### src/rtl/mem_port_arbiter.sv
// mem_port_arbiter: shares one memory port between a fetch and a data requester,
// D-first with a streak guard for I, a per-transaction timeout and registered outputs.
module mem_port_arbiter #(
  parameter int MAX_D_STREAK = 4,
  parameter int TIMEOUT      = 255
) (
  input  logic        CLK,
  input  logic        RESET,
  input  logic        I_REQ,
  input  logic [31:0] I_ADDR,
  output logic        I_ACK,
  output logic [31:0] I_RDATA,
  output logic        I_ERR,
  input  logic        D_REQ,
  input  logic        D_WE,
  input  logic [31:0] D_ADDR,
  input  logic [31:0] D_WDATA,
  input  logic [1:0]  D_SIZE,
  input  logic        D_SIGN,
  output logic        D_ACK,
  output logic [31:0] D_RDATA,
  output logic        D_ERR,
  output logic        M_REQ,
  output logic        M_WE,
  output logic [31:0] M_ADDR,
  output logic [31:0] M_WDATA,
  output logic [1:0]  M_SIZE,
  output logic        M_SIGN,
  input  logic        M_ACK,
  input  logic [31:0] M_RDATA
);
  localparam int CW = $clog2(TIMEOUT + 1);
  localparam int SW = $clog2(MAX_D_STREAK + 1);
  typedef enum logic [1:0] {IDLE, BUSY_I, BUSY_D} state_t;
  state_t state_q, state_d;
  logic [CW-1:0] cnt_q, cnt_d;
  logic [SW-1:0] streak_q, streak_d;
  logic m_req_q, m_req_d, m_we_q, m_we_d, m_sign_q, m_sign_d;
  logic [31:0] m_addr_q, m_addr_d, m_wdata_q, m_wdata_d;
  logic [1:0] m_size_q, m_size_d;
  logic i_ack_q, i_ack_d, i_err_q, i_err_d, d_ack_q, d_ack_d, d_err_q, d_err_d;
  logic [31:0] i_rdata_q, i_rdata_d, d_rdata_q, d_rdata_d;
  logic idle, busy, gnt_i, gnt_d, gnt, tmo, fin;
  assign idle = state_q == IDLE;
  assign busy = ~idle;
  // any ack cycle is a dead arbitration cycle, which spaces same-port transactions
  assign gnt_i = idle & ~i_ack_q & ~d_ack_q & I_REQ & (~D_REQ | streak_q == SW'(MAX_D_STREAK));
  assign gnt_d = idle & ~i_ack_q & ~d_ack_q & D_REQ & ~gnt_i;
  assign gnt = gnt_i | gnt_d;
  assign tmo = busy & ~M_ACK & (cnt_q == CW'(TIMEOUT - 1));
  assign fin = (busy & M_ACK) | tmo;
  always_ff @(posedge CLK) begin
    if (!RESET) begin
      state_q   <= IDLE;
      cnt_q     <= '0;
      streak_q  <= '0;
      m_req_q   <= 1'b0;
      m_we_q    <= 1'b0;
      m_addr_q  <= '0;
      m_wdata_q <= '0;
      m_size_q  <= '0;
      m_sign_q  <= 1'b0;
      i_ack_q   <= 1'b0;
      i_err_q   <= 1'b0;
      i_rdata_q <= '0;
      d_ack_q   <= 1'b0;
      d_err_q   <= 1'b0;
      d_rdata_q <= '0;
    end else begin
      state_q   <= state_d;
      cnt_q     <= cnt_d;
      streak_q  <= streak_d;
      m_req_q   <= m_req_d;
      m_we_q    <= m_we_d;
      m_addr_q  <= m_addr_d;
      m_wdata_q <= m_wdata_d;
      m_size_q  <= m_size_d;
      m_sign_q  <= m_sign_d;
      i_ack_q   <= i_ack_d;
      i_err_q   <= i_err_d;
      i_rdata_q <= i_rdata_d;
      d_ack_q   <= d_ack_d;
      d_err_q   <= d_err_d;
      d_rdata_q <= d_rdata_d;
    end
  end
  always_comb begin
    state_d = gnt_i ? BUSY_I : gnt_d ? BUSY_D : fin ? IDLE : state_q;
  end
  always_comb begin
    m_req_d   = gnt ? 1'b1 : fin ? 1'b0 : m_req_q;
    m_we_d    = gnt ? gnt_d & D_WE : m_we_q;
    m_addr_d  = gnt ? (gnt_d ? D_ADDR : I_ADDR) : m_addr_q;
    m_wdata_d = gnt ? (gnt_d ? D_WDATA : 32'h0) : m_wdata_q;
    m_size_d  = gnt ? (gnt_d ? D_SIZE : 2'b10) : m_size_q;
    m_sign_d  = gnt ? gnt_d & D_SIGN : m_sign_q;
    i_ack_d   = fin & (state_q == BUSY_I);
    d_ack_d   = fin & (state_q == BUSY_D);
    i_err_d   = i_ack_d & tmo;
    d_err_d   = d_ack_d & tmo;
    i_rdata_d = i_ack_d ? (tmo ? 32'h0 : M_RDATA) : i_rdata_q;
    d_rdata_d = d_ack_d ? (tmo ? 32'h0 : M_RDATA) : d_rdata_q;
    cnt_d     = gnt ? '0 : (busy & ~M_ACK) ? cnt_q + 1'b1 : cnt_q;
    streak_d  = gnt_i ? '0 : !gnt_d ? streak_q : !I_REQ ? '0 :
                (streak_q == SW'(MAX_D_STREAK)) ? streak_q : streak_q + 1'b1;
  end
  assign M_REQ   = m_req_q;
  assign M_WE    = m_we_q;
  assign M_ADDR  = m_addr_q;
  assign M_WDATA = m_wdata_q;
  assign M_SIZE  = m_size_q;
  assign M_SIGN  = m_sign_q;
  assign I_ACK   = i_ack_q;
  assign I_ERR   = i_err_q;
  assign I_RDATA = i_rdata_q;
  assign D_ACK   = d_ack_q;
  assign D_ERR   = d_err_q;
  assign D_RDATA = d_rdata_q;
endmodule

### config.mk
export PLATFORM = asap7
export DESIGN_NAME = mem_port_arbiter
export DESIGN_NICKNAME = d
export VERILOG_FILES = /design/src/rtl/mem_port_arbiter.sv
export SDC_FILE = /design/constraint.sdc
export NUM_CORES = 1
export LEC_CHECK = 0
export ABC_AREA = 1
export BUFFER_PORTS_ARGS = -buffer_cell BUFx2_ASAP7_75t_R
export CAP_MARGIN = 30
export CORE_MARGIN = 0.75
export CORE_UTILIZATION = 41
export CORNER = TC
export CTS_BUF_LIST = BUFx16f_ASAP7_75t_R
export CTS_CLUSTER_DIAMETER = 25
export CTS_CLUSTER_SIZE = 10
export DETAILED_ROUTE_END_ITERATION = 8
export PLACE_DENSITY = 0.67
export SLEW_MARGIN = 5
export SYNTH_ARGS = -nofsm -noshare
export SYNTH_HDL_FRONTEND = slang
export SYNTH_SLANG_ARGS = --single-unit
### constraint.sdc
# times in ps, capacitances in fF
create_clock -name CLK -period 400 [get_ports CLK]
set_clock_uncertainty 20 [all_clocks]
set_input_delay 0 -clock CLK [delete_from_list [all_inputs] [get_ports CLK]]
set_output_delay 0 -clock CLK [all_outputs]
set_load 2 [all_outputs]
## Word level (Yosys, flattened, before mapping)

Index checks and enable logic that the tools add are counted.

- Reductions and logical operators: 7
- Eq/ne operators: 5
- Add/sub/neg operators: 2
- Mux-type cells: 11
- Bitwise logic cells: 25

Operator list:

| cell | number |
|---|---|
| two-way mux 32 bit | 3 |
| bitwise AND 1 bit | 15 |
| adder 8 x 1 -> 8 bit (second input constant) | 1 |
| equality test 8 bit (second input constant) | 1 |
| NOT 1 bit | 7 |
| two-way mux 2 bit | 3 |
| two-way mux 3 bit | 2 |
| nonzero test 2 bit | 2 |
| OR reduction 2 bit | 2 |
| adder 3 x 1 -> 3 bit (second input constant) | 1 |
| equality test 3 bit (second input constant) | 1 |
| two-way mux 1 bit | 3 |
| bitwise OR 1 bit | 3 |
| nonzero test 3 bit | 1 |
| equality test 2 x 1 -> 1 bit (second input constant) | 1 |
| equality test 2 bit (second input constant) | 1 |
| logical NOT 2 bit | 1 |
| inequality test 2 bit (second input constant) | 1 |
| AND reduction 2 bit | 1 |

- Word-level logic and storage cells: 66
- Bits of input ports: 137
- Output and inout bits: 137
- Flip-flop bits (word level): 150

## Logic depth before layout (Yosys ltp)

Gate-level depths: netlist (run 1).

- Depth after elaboration: 9
- Depth in mapped cells: 10
- Depth with buffers taken out: 7

## Least setup slack after synthesis (run 1)

Ideal clock, no wire load.

- Kind: reg2reg
- From: register state_q[0]
- To: register d_rdata_q[24] (netlist: D_RDATA[24])
- Clock period less this slack: 290.4 ps
- Data required time: 358.5 ps
- Arrival: 248.9 ps
- Library setup time: 21.5 ps
- Stages on the path, launching flop included: 10
- Slack: 109.6 ps
- Buffers on the path: 3
- Path through: DFFHQNx1 BUFx6f AOI21x1 INVx2 NOR2x2 AOI21x1 BUFx6f BUFx6f OAI21x1 AOI21x1

- Word-level cells in the longest chain between the ends: 6
- Elaborated cells between the ends (all ways): 9
- Classes of those cells: eq/ne: 1; mux: 1; bitwise: 6; reduce/logical: 1

RTL lines:

| what | RTL line | text |
|---|---|---|
| start, declared | 35 | `state_t state_q, state_d;` |
| start signal, assigned | 70 | `state_q <= state_d;` |
| logical NOT 2 bit | 44 | `assign idle = state_q == IDLE;` |
| NOT 1 bit | 45 | `assign busy = ~idle;` |
| bitwise AND 1 bit (2 in a row) | 50 | `assign tmo = busy & ~M_ACK & (cnt_q == CW'(TIMEOUT - 1));` |
| bitwise OR 1 bit | 51 | `assign fin = (busy & M_ACK) \| tmo;` |
| bitwise AND 1 bit | 98 | `d_ack_d = fin & (state_q == BUSY_D);` |
| end signal, assigned | 84 | `d_rdata_q <= d_rdata_d;` |
| end, declared | 42 | `logic [31:0] i_rdata_q, i_rdata_d, d_rdata_q, d_rdata_d;` |

Parallel ways exist; a longest one is shown, timed or not.
A chain may end at the register's enable or synchronous reset.

## Final worst setup path (run 1)

- From: register state_q[0]
- To: register m_wdata_q[24] (netlist: M_WDATA[24])

- Word-level cells in the longest chain between the ends: 8
- Elaborated cells between the ends (all ways): 10
- Classes of those cells: mux: 1; bitwise: 8; reduce/logical: 1

RTL lines:

| what | RTL line | text |
|---|---|---|
| logical NOT 2 bit * | 44 |  |
| bitwise AND 1 bit * (2 in a row) | 47, 48 |  |
| bitwise AND 1 bit (2 in a row) | 47 | `assign gnt_i = idle & ~i_ack_q & ~d_ack_q & I_REQ & (~D_REQ \| streak_q == SW'(MAX_D_STREAK));` |
| NOT 1 bit | 48 | `assign gnt_d = idle & ~i_ack_q & ~d_ack_q & D_REQ & ~gnt_i;` |
| bitwise AND 1 bit | 48 |  |
| two-way mux 32 bit / bitwise OR 1 bit (equally long branches) | 94, 49 |  |
| end signal, assigned | 76 | `m_wdata_q <= m_wdata_d;` |
| end, declared | 39 | `logic [31:0] m_addr_q, m_addr_d, m_wdata_q, m_wdata_d;` |

Every way passes the cells marked *; elsewhere a longest branch is shown, timed or not.

==> reports/qor.yml, run 1 <==
yosysTopAreaCellShare_pct: 38.6
violations: "hold timing, setup timing"
clock.fmax_ghz: 2.40
die_h_um: 18.1
holdPathStages: 5
syn_area_sq_um: 113
h-tree-depth: 4
total_power_mw: 1.83
cts.clk_slew.worst_paths_ps: 13
cts_made_buffers: 17
synth.top_cells.by_count: "222 x INVx1, 175 x AOI21x1, 150 x DFFHQNx1, 124 x NAND2x1, 71 x OAI21x1"
fin_crit_sh_pct: 104
p_leak_nw: 165
root_buffer: "BUFx16f"
cp_slowest_stage_delay_ps: 68
min-delay-start: "D_REQ"
r2r_cells: 9
pre_cts_ws_ps: 50.2
core_area_sq_um: 273
r2r-start: "state_q[0]"
yosysMostFrequentCell: "INVx1"
finish.instance_area_sq_um: 179
synthAdderAreaFrac_pct: 0
fin_crit_ps: 417
critPathLaunchType: "flop"
die_area_sq_um: 328
final_nets: 1839
place_congestion: 0.554
grt_pass1_wl_mm: 4.40
hold_slack_ps: -0.674
utilization_pct: 65.4
drt-total-wl_mm: 3.27
hold_buffers: 268
status: "finished with violations"
synth_area_leaders: "DFFHQNx1 39%, AOI21x1 18%, NAND2x1 9.6%"
async_reset_ff_share_pct: 0
tns_ps: -189
yosys.area.top_type: "DFFHQNx1"
synth_comb_area_leader: "compound AO/OA/AOI/OAI gates"
wl_per_cell_um: 1.78
dr_wl_m4_um: 354
io_pins: 274
cp_cell_sequence: "NAND2x2 > NOR2x1 > NAND2x1 > AOI21x1 > BUFx10 > NAND2x1 > BUFx2 > AOI21x1 > BUFx2"
hpwl_mm: 1.76
synth-seq-cells: 150
clock_path_buffers: 2
antennaDiodeCount: 0
end_kind: "flop"
rows: 61
netlist_instances: 956
start_util_pct: 41.5
grt_max_degree: 87
postCtsResizedCells: 0
synthXorXnorAreaFrac_pct: 0.142
stdcell_count: 1837
drive_gt1_share_pct: 49.1
ys_seq_area_share_pct: 38.6
post_dp_cell_area_sq_um: 133
cts_sinks: 150
placed_cells_incl_taps: 1299
cap_violations: 0
slew_viol_final: 0
drt_iter0_drc: 139
worstPathMaxFanout: 70
worstPathRequired_ps: 432
ant_nets: 0
synth_cell_types: 24
synth-simple-area-share_pct: 19.1
finalSetupViolCount: 16
die_x_um: 18.1
io_buffers: 273
grt_overflow_total: 0
slew_headroom_pct: 6.20
yosysWarnings: 1
cts_setup_buffers: 0
gr-usage-all-layers_pct: 10.3
crit_start: "state_q[0]"
powerDensity_mw_per_mm2: 10200
drtPass1Iterations: 4
fin_ws_ps: -17.0
worst_pin_slew_ps: 300
m2_length_mm: 1.08
synth-main-ff-cell: "DFFHQNx1"
wl_m3_mm: 1.72
via_per_inst: 6.10
cts_tree: "built"
worst-endpoint-arrival_ps: 449
grt_pass1_vias: 9706
hold_viol_final: 2
area_growth_syn_to_layout_pct: 57.7
route.vias.total: 11207
cp_slowest_cell: "DFFHQNx1"
max-vdd-ir-drop_mv: 6.50
critical_path_class: "reg -> reg"
synth-compound-area-share_pct: 28.5
syn_nets: 1093
clk_latency_ps: 59
drc_errors: 0
hold_path_class: "in -> reg"
avgSynthCellArea_sq_um: 0.118
[layout make-up]
cell class,count,area [sq um]
fillers,1304,94.4
repair buffers,798,59.0
multi-input cells,512,54.0
flip-flops and latches,150,43.7
inverters,223,9.81
clock buffers,19,6.09
well taps,122,3.56
clock inverters,13,2.35
[layout by cell type (no fill, tap or decap), drive strengths merged]
cell type and n:
AND2 5, AND3 6, AND4 66, AO21 34, AOI21 175, AOI211 2, BUF 817, CKINVDC 4
DFFHQN 150, INV 232, NAND2 125, NAND3 4, NOR2 14, NOR3 5, OA21 1, OAI21 71
OAI22 1, OR2 1, OR3 1, XOR2 1
[registers in the layout (all words and copies together) (netlist names)]
register	cells
D_RDATA	32
I_RDATA	32
M_ADDR	32
M_WDATA	32
cnt_q	8
streak_q	3
M_SIZE	2
state_q	2
D_ACK	1
D_ERR	1
I_ACK	1
I_ERR	1
M_REQ	1
M_SIGN	1
M_WE	1
[power by group]
| group | internal, mW | total, mW | switching, mW |
|---|---|---|---|
| Clock | 0.348 | 0.584 | 0.236 |
| Sequential | 0.539 | 0.565 | 0.0259 |
| Combinational | 0.295 | 0.677 | 0.381 |
| Total | 1.18 | 1.83 | 0.643 |
[logic make-up after synthesis]
| kind of cell | count (synthesis) |
|---|---|
| AOI/OAI and AO/OA | 284 |
| xor gates and xnor gates | 1 |
| buffers and inverters | 294 |
| DFF | 150 |
| and+or+nand+nor | 227 |
[per-layer routing]
metal,global-route usage (%),part of all wire [%]
M4,4.72,11
M7,0,0
M2,21.3,33
M3,21.7,52
M6,0,0
M5,2.71,3.7
[path summary, 6_finish.rpt]
path | end | slack (ps)
worst min register to register | cnt_q[3] | 41
worst min-delay path | cnt_q[1] | -0.7
worst max register to register | M_WDATA[24] | -17
worst max-delay path | M_WDATA[24] | -17
[worst max-delay path, delay by kind of cell (launching register included)]
family	cells	cell delay (ps)
flip-flops	1	68
AND/OR/NAND/NOR	4	123
AO/OA/AOI/OAI	2	23
buffers and inverters	3	92
Note: power is estimated with default switching activity, not from simulation.
==> run 2, diff against run 1 <==
- CTS_BUF_LIST: BUFx16f_ASAP7_75t_R -> BUFx4_ASAP7_75t_R
==> run 2 against run 1 <==
  * The flow still finishes with violations (hold timing, setup timing)
  * Largest power group unchanged
  * Routed wire length fell by 0.18%
  * Utilization rose by 0.63 points
  * Global-route usage fell by 0.11 points
  * Sequential share of layout area fell by 0.23 points
  * Clock power fell by 48%
  * First-iteration DRC count fell by 12%
==> reports/qor.yml, run 2 (synthesis results as in run 1) <==
hpwl_mm: 1.76
grt_overflow_total: 0
hold_slack_ps: -61.1
clock_path_buffers: 2
clk_latency_ps: 77
antennaDiodeCount: 0
rows: 61
die_x_um: 18.1
slew_headroom_pct: 12.0
drive_gt1_share_pct: 51.4
slew_viol_final: 0
cp_cell_sequence: "NAND2x2 > NOR2x1 > OAI21x1 > BUFx10 > AOI21x1 > BUFx2 > AOI21x1 > BUFx2 > BUFx2 > BUFx2"
via_per_inst: 5.96
multi_input_area_sq_um: 54.0
worst-endpoint-arrival_ps: 448
fin_ws_ps: -0.676
drc_errors: 0
power.switching_mw: 0.612
finish.instance_area_sq_um: 180
io_pins: 274
final_nets: 1920
end_kind: "flop"
combPwrFrac_pct: 44.8
worst_pin_slew_ps: 282
max-vdd-ir-drop_mv: 3.35
post_dp_cell_area_sq_um: 133
grt_pass1_vias: 9611
utilization_pct: 66.0
pre_cts_ws_ps: 50.2
dr_wl_m4_um: 341
postCtsResizedCells: 0
wl_per_cell_um: 1.70
fin_crit_ps: 401
critPathLaunchType: "flop"
hold_path_class: "in -> reg"
root_buffer: "BUFx4"
drt-total-wl_mm: 3.26
powerDensity_mw_per_mm2: 8660
die_h_um: 18.1
cts_made_buffers: 17
drtPass1Iterations: 4
area_growth_syn_to_layout_pct: 59.2
rsz0062_at_grt: "false"
p_int_mw: 0.949
critical_path_class: "reg -> reg"
m2_length_mm: 1.08
place_congestion: 0.554
total_power_mw: 1.56
ant_nets: 0
n_fill_cell: 1301
clock.fmax_ghz: 2.50
drt_iter0_drc: 122
io_buffers: 273
p_seq_share_pct: 35.7
cts_tree: "built"
final_cell_mix: "860 x BUFx2, 221 x INVx1, 175 x AOI21x1, 150 x DFFHQNx1, 124 x NAND2x1"
cts_sinks: 150
wl_m3_mm: 1.73
core_area_sq_um: 273
fin_crit_sh_pct: 100
cts_setup_buffers: 0
regArea_sq_um: 43.7
cap_violations: 0
die_area_sq_um: 328
gr-usage-all-layers_pct: 10.2
worstPathRequired_ps: 447
route.vias.total: 11425
cp_common_cell: "BUFx2"
grt_max_degree: 87
crit_buf_inv: 5
grt_pass1_wl_mm: 4.35
cts.clk_slew.worst_paths_ps: 31
hold_viol_final: 65
crit_family: "buffers and inverters"
p_leak_nw: 167
status: "finished with violations"
violations: "hold timing, setup timing"
finalSetupViolCount: 2
netSwitchingFraction_pct: 39.2
start_util_pct: 41.5
h-tree-depth: 4
power_frac_clock_pct: 19.5
cp_slowest_stage_delay_ps: 72
cp_slowest_cell: "DFFHQNx1"
worstPathMaxFanout: 86
final_common_cell: "BUFx2"
## run 2: cell types whose count changed in the layout (fill, tap and decap cells not counted)
cell | before | now
BUFx16f | 19 | 0
BUFx2 | 779 | 860
BUFx4 | 0 | 17
INVx4 | 1 | 3
## run 2: worst register-to-register path, stage by stage (launching register included)
cell and delay, ps:
DFFHQNx1 72, NAND2x2 28, NOR2x1 27, OAI21x1 19
BUFx10 35, AOI21x1 99, BUFx2 29, AOI21x1 11
BUFx2 19, BUFx2 16, BUFx2 16
## run 2: per-stage QoR
step	instances	setup TNS, ps
3_5_place_dp	1299	0
3_3_place_gp	1299	0
2_1_floorplan	956	0
5_1_grt	1918	0
4_1_cts	1598	0
6_report	1918	-1.21
## run 2: path summary, 6_finish.rpt
path               from    endpoint  slack, ps  cells after the start
min reg2reg    cnt_q[3]    cnt_q[3]         41                      1
max reg2reg  state_q[0]  M_ADDR[16]       -0.7                     10
min          I_ADDR[28]  M_ADDR[28]        -61                      4
max          state_q[0]  M_ADDR[16]       -0.7                     10
## run 2: metal layers
layer | global-route usage (%) | up-vias | part of all wire [%]
M1 | - | 4674 | -
M2 | 21.2 | 5903 | 33
M3 | 21.5 | 693 | 53
M4 | 4.58 | 155 | 10
M5 | 2.69 | 0 | 3.2
M6 | 0 | 0 | 0
M7 | 0 | - | 0
## run 2: area by class of cell
type,instances,share of cell area (%)
Clock inverter,15,1.40
Multi-Input combinational cell,512,30.0
Tap cell,122,1.97
Inverter,223,5.44
Timing Repair Buffer,879,36.0
Sequential cell,150,24.3
Clock buffer,17,0.962
## run 2: power by group through the flow
| stage | Combinational, mW | Sequential, mW | Clock (mW) |
|---|---|---|---|
| after floorplan | 0.393 | 0.571 | 0 |
| after global routing | 0.726 | 0.559 | 0.319 |
| after detailed placement | 0.497 | 0.575 | 0 |
| final | 0.700 | 0.557 | 0.304 |
| after CTS | 0.598 | 0.555 | 0.306 |
| after global placement | 0.496 | 0.574 | 0 |
## run 2: repair_timing
action,in CTS,in global routing
endpoints found under the setup margin,0,0
hold buffers,267,320
endpoints found under the hold margin,150,149
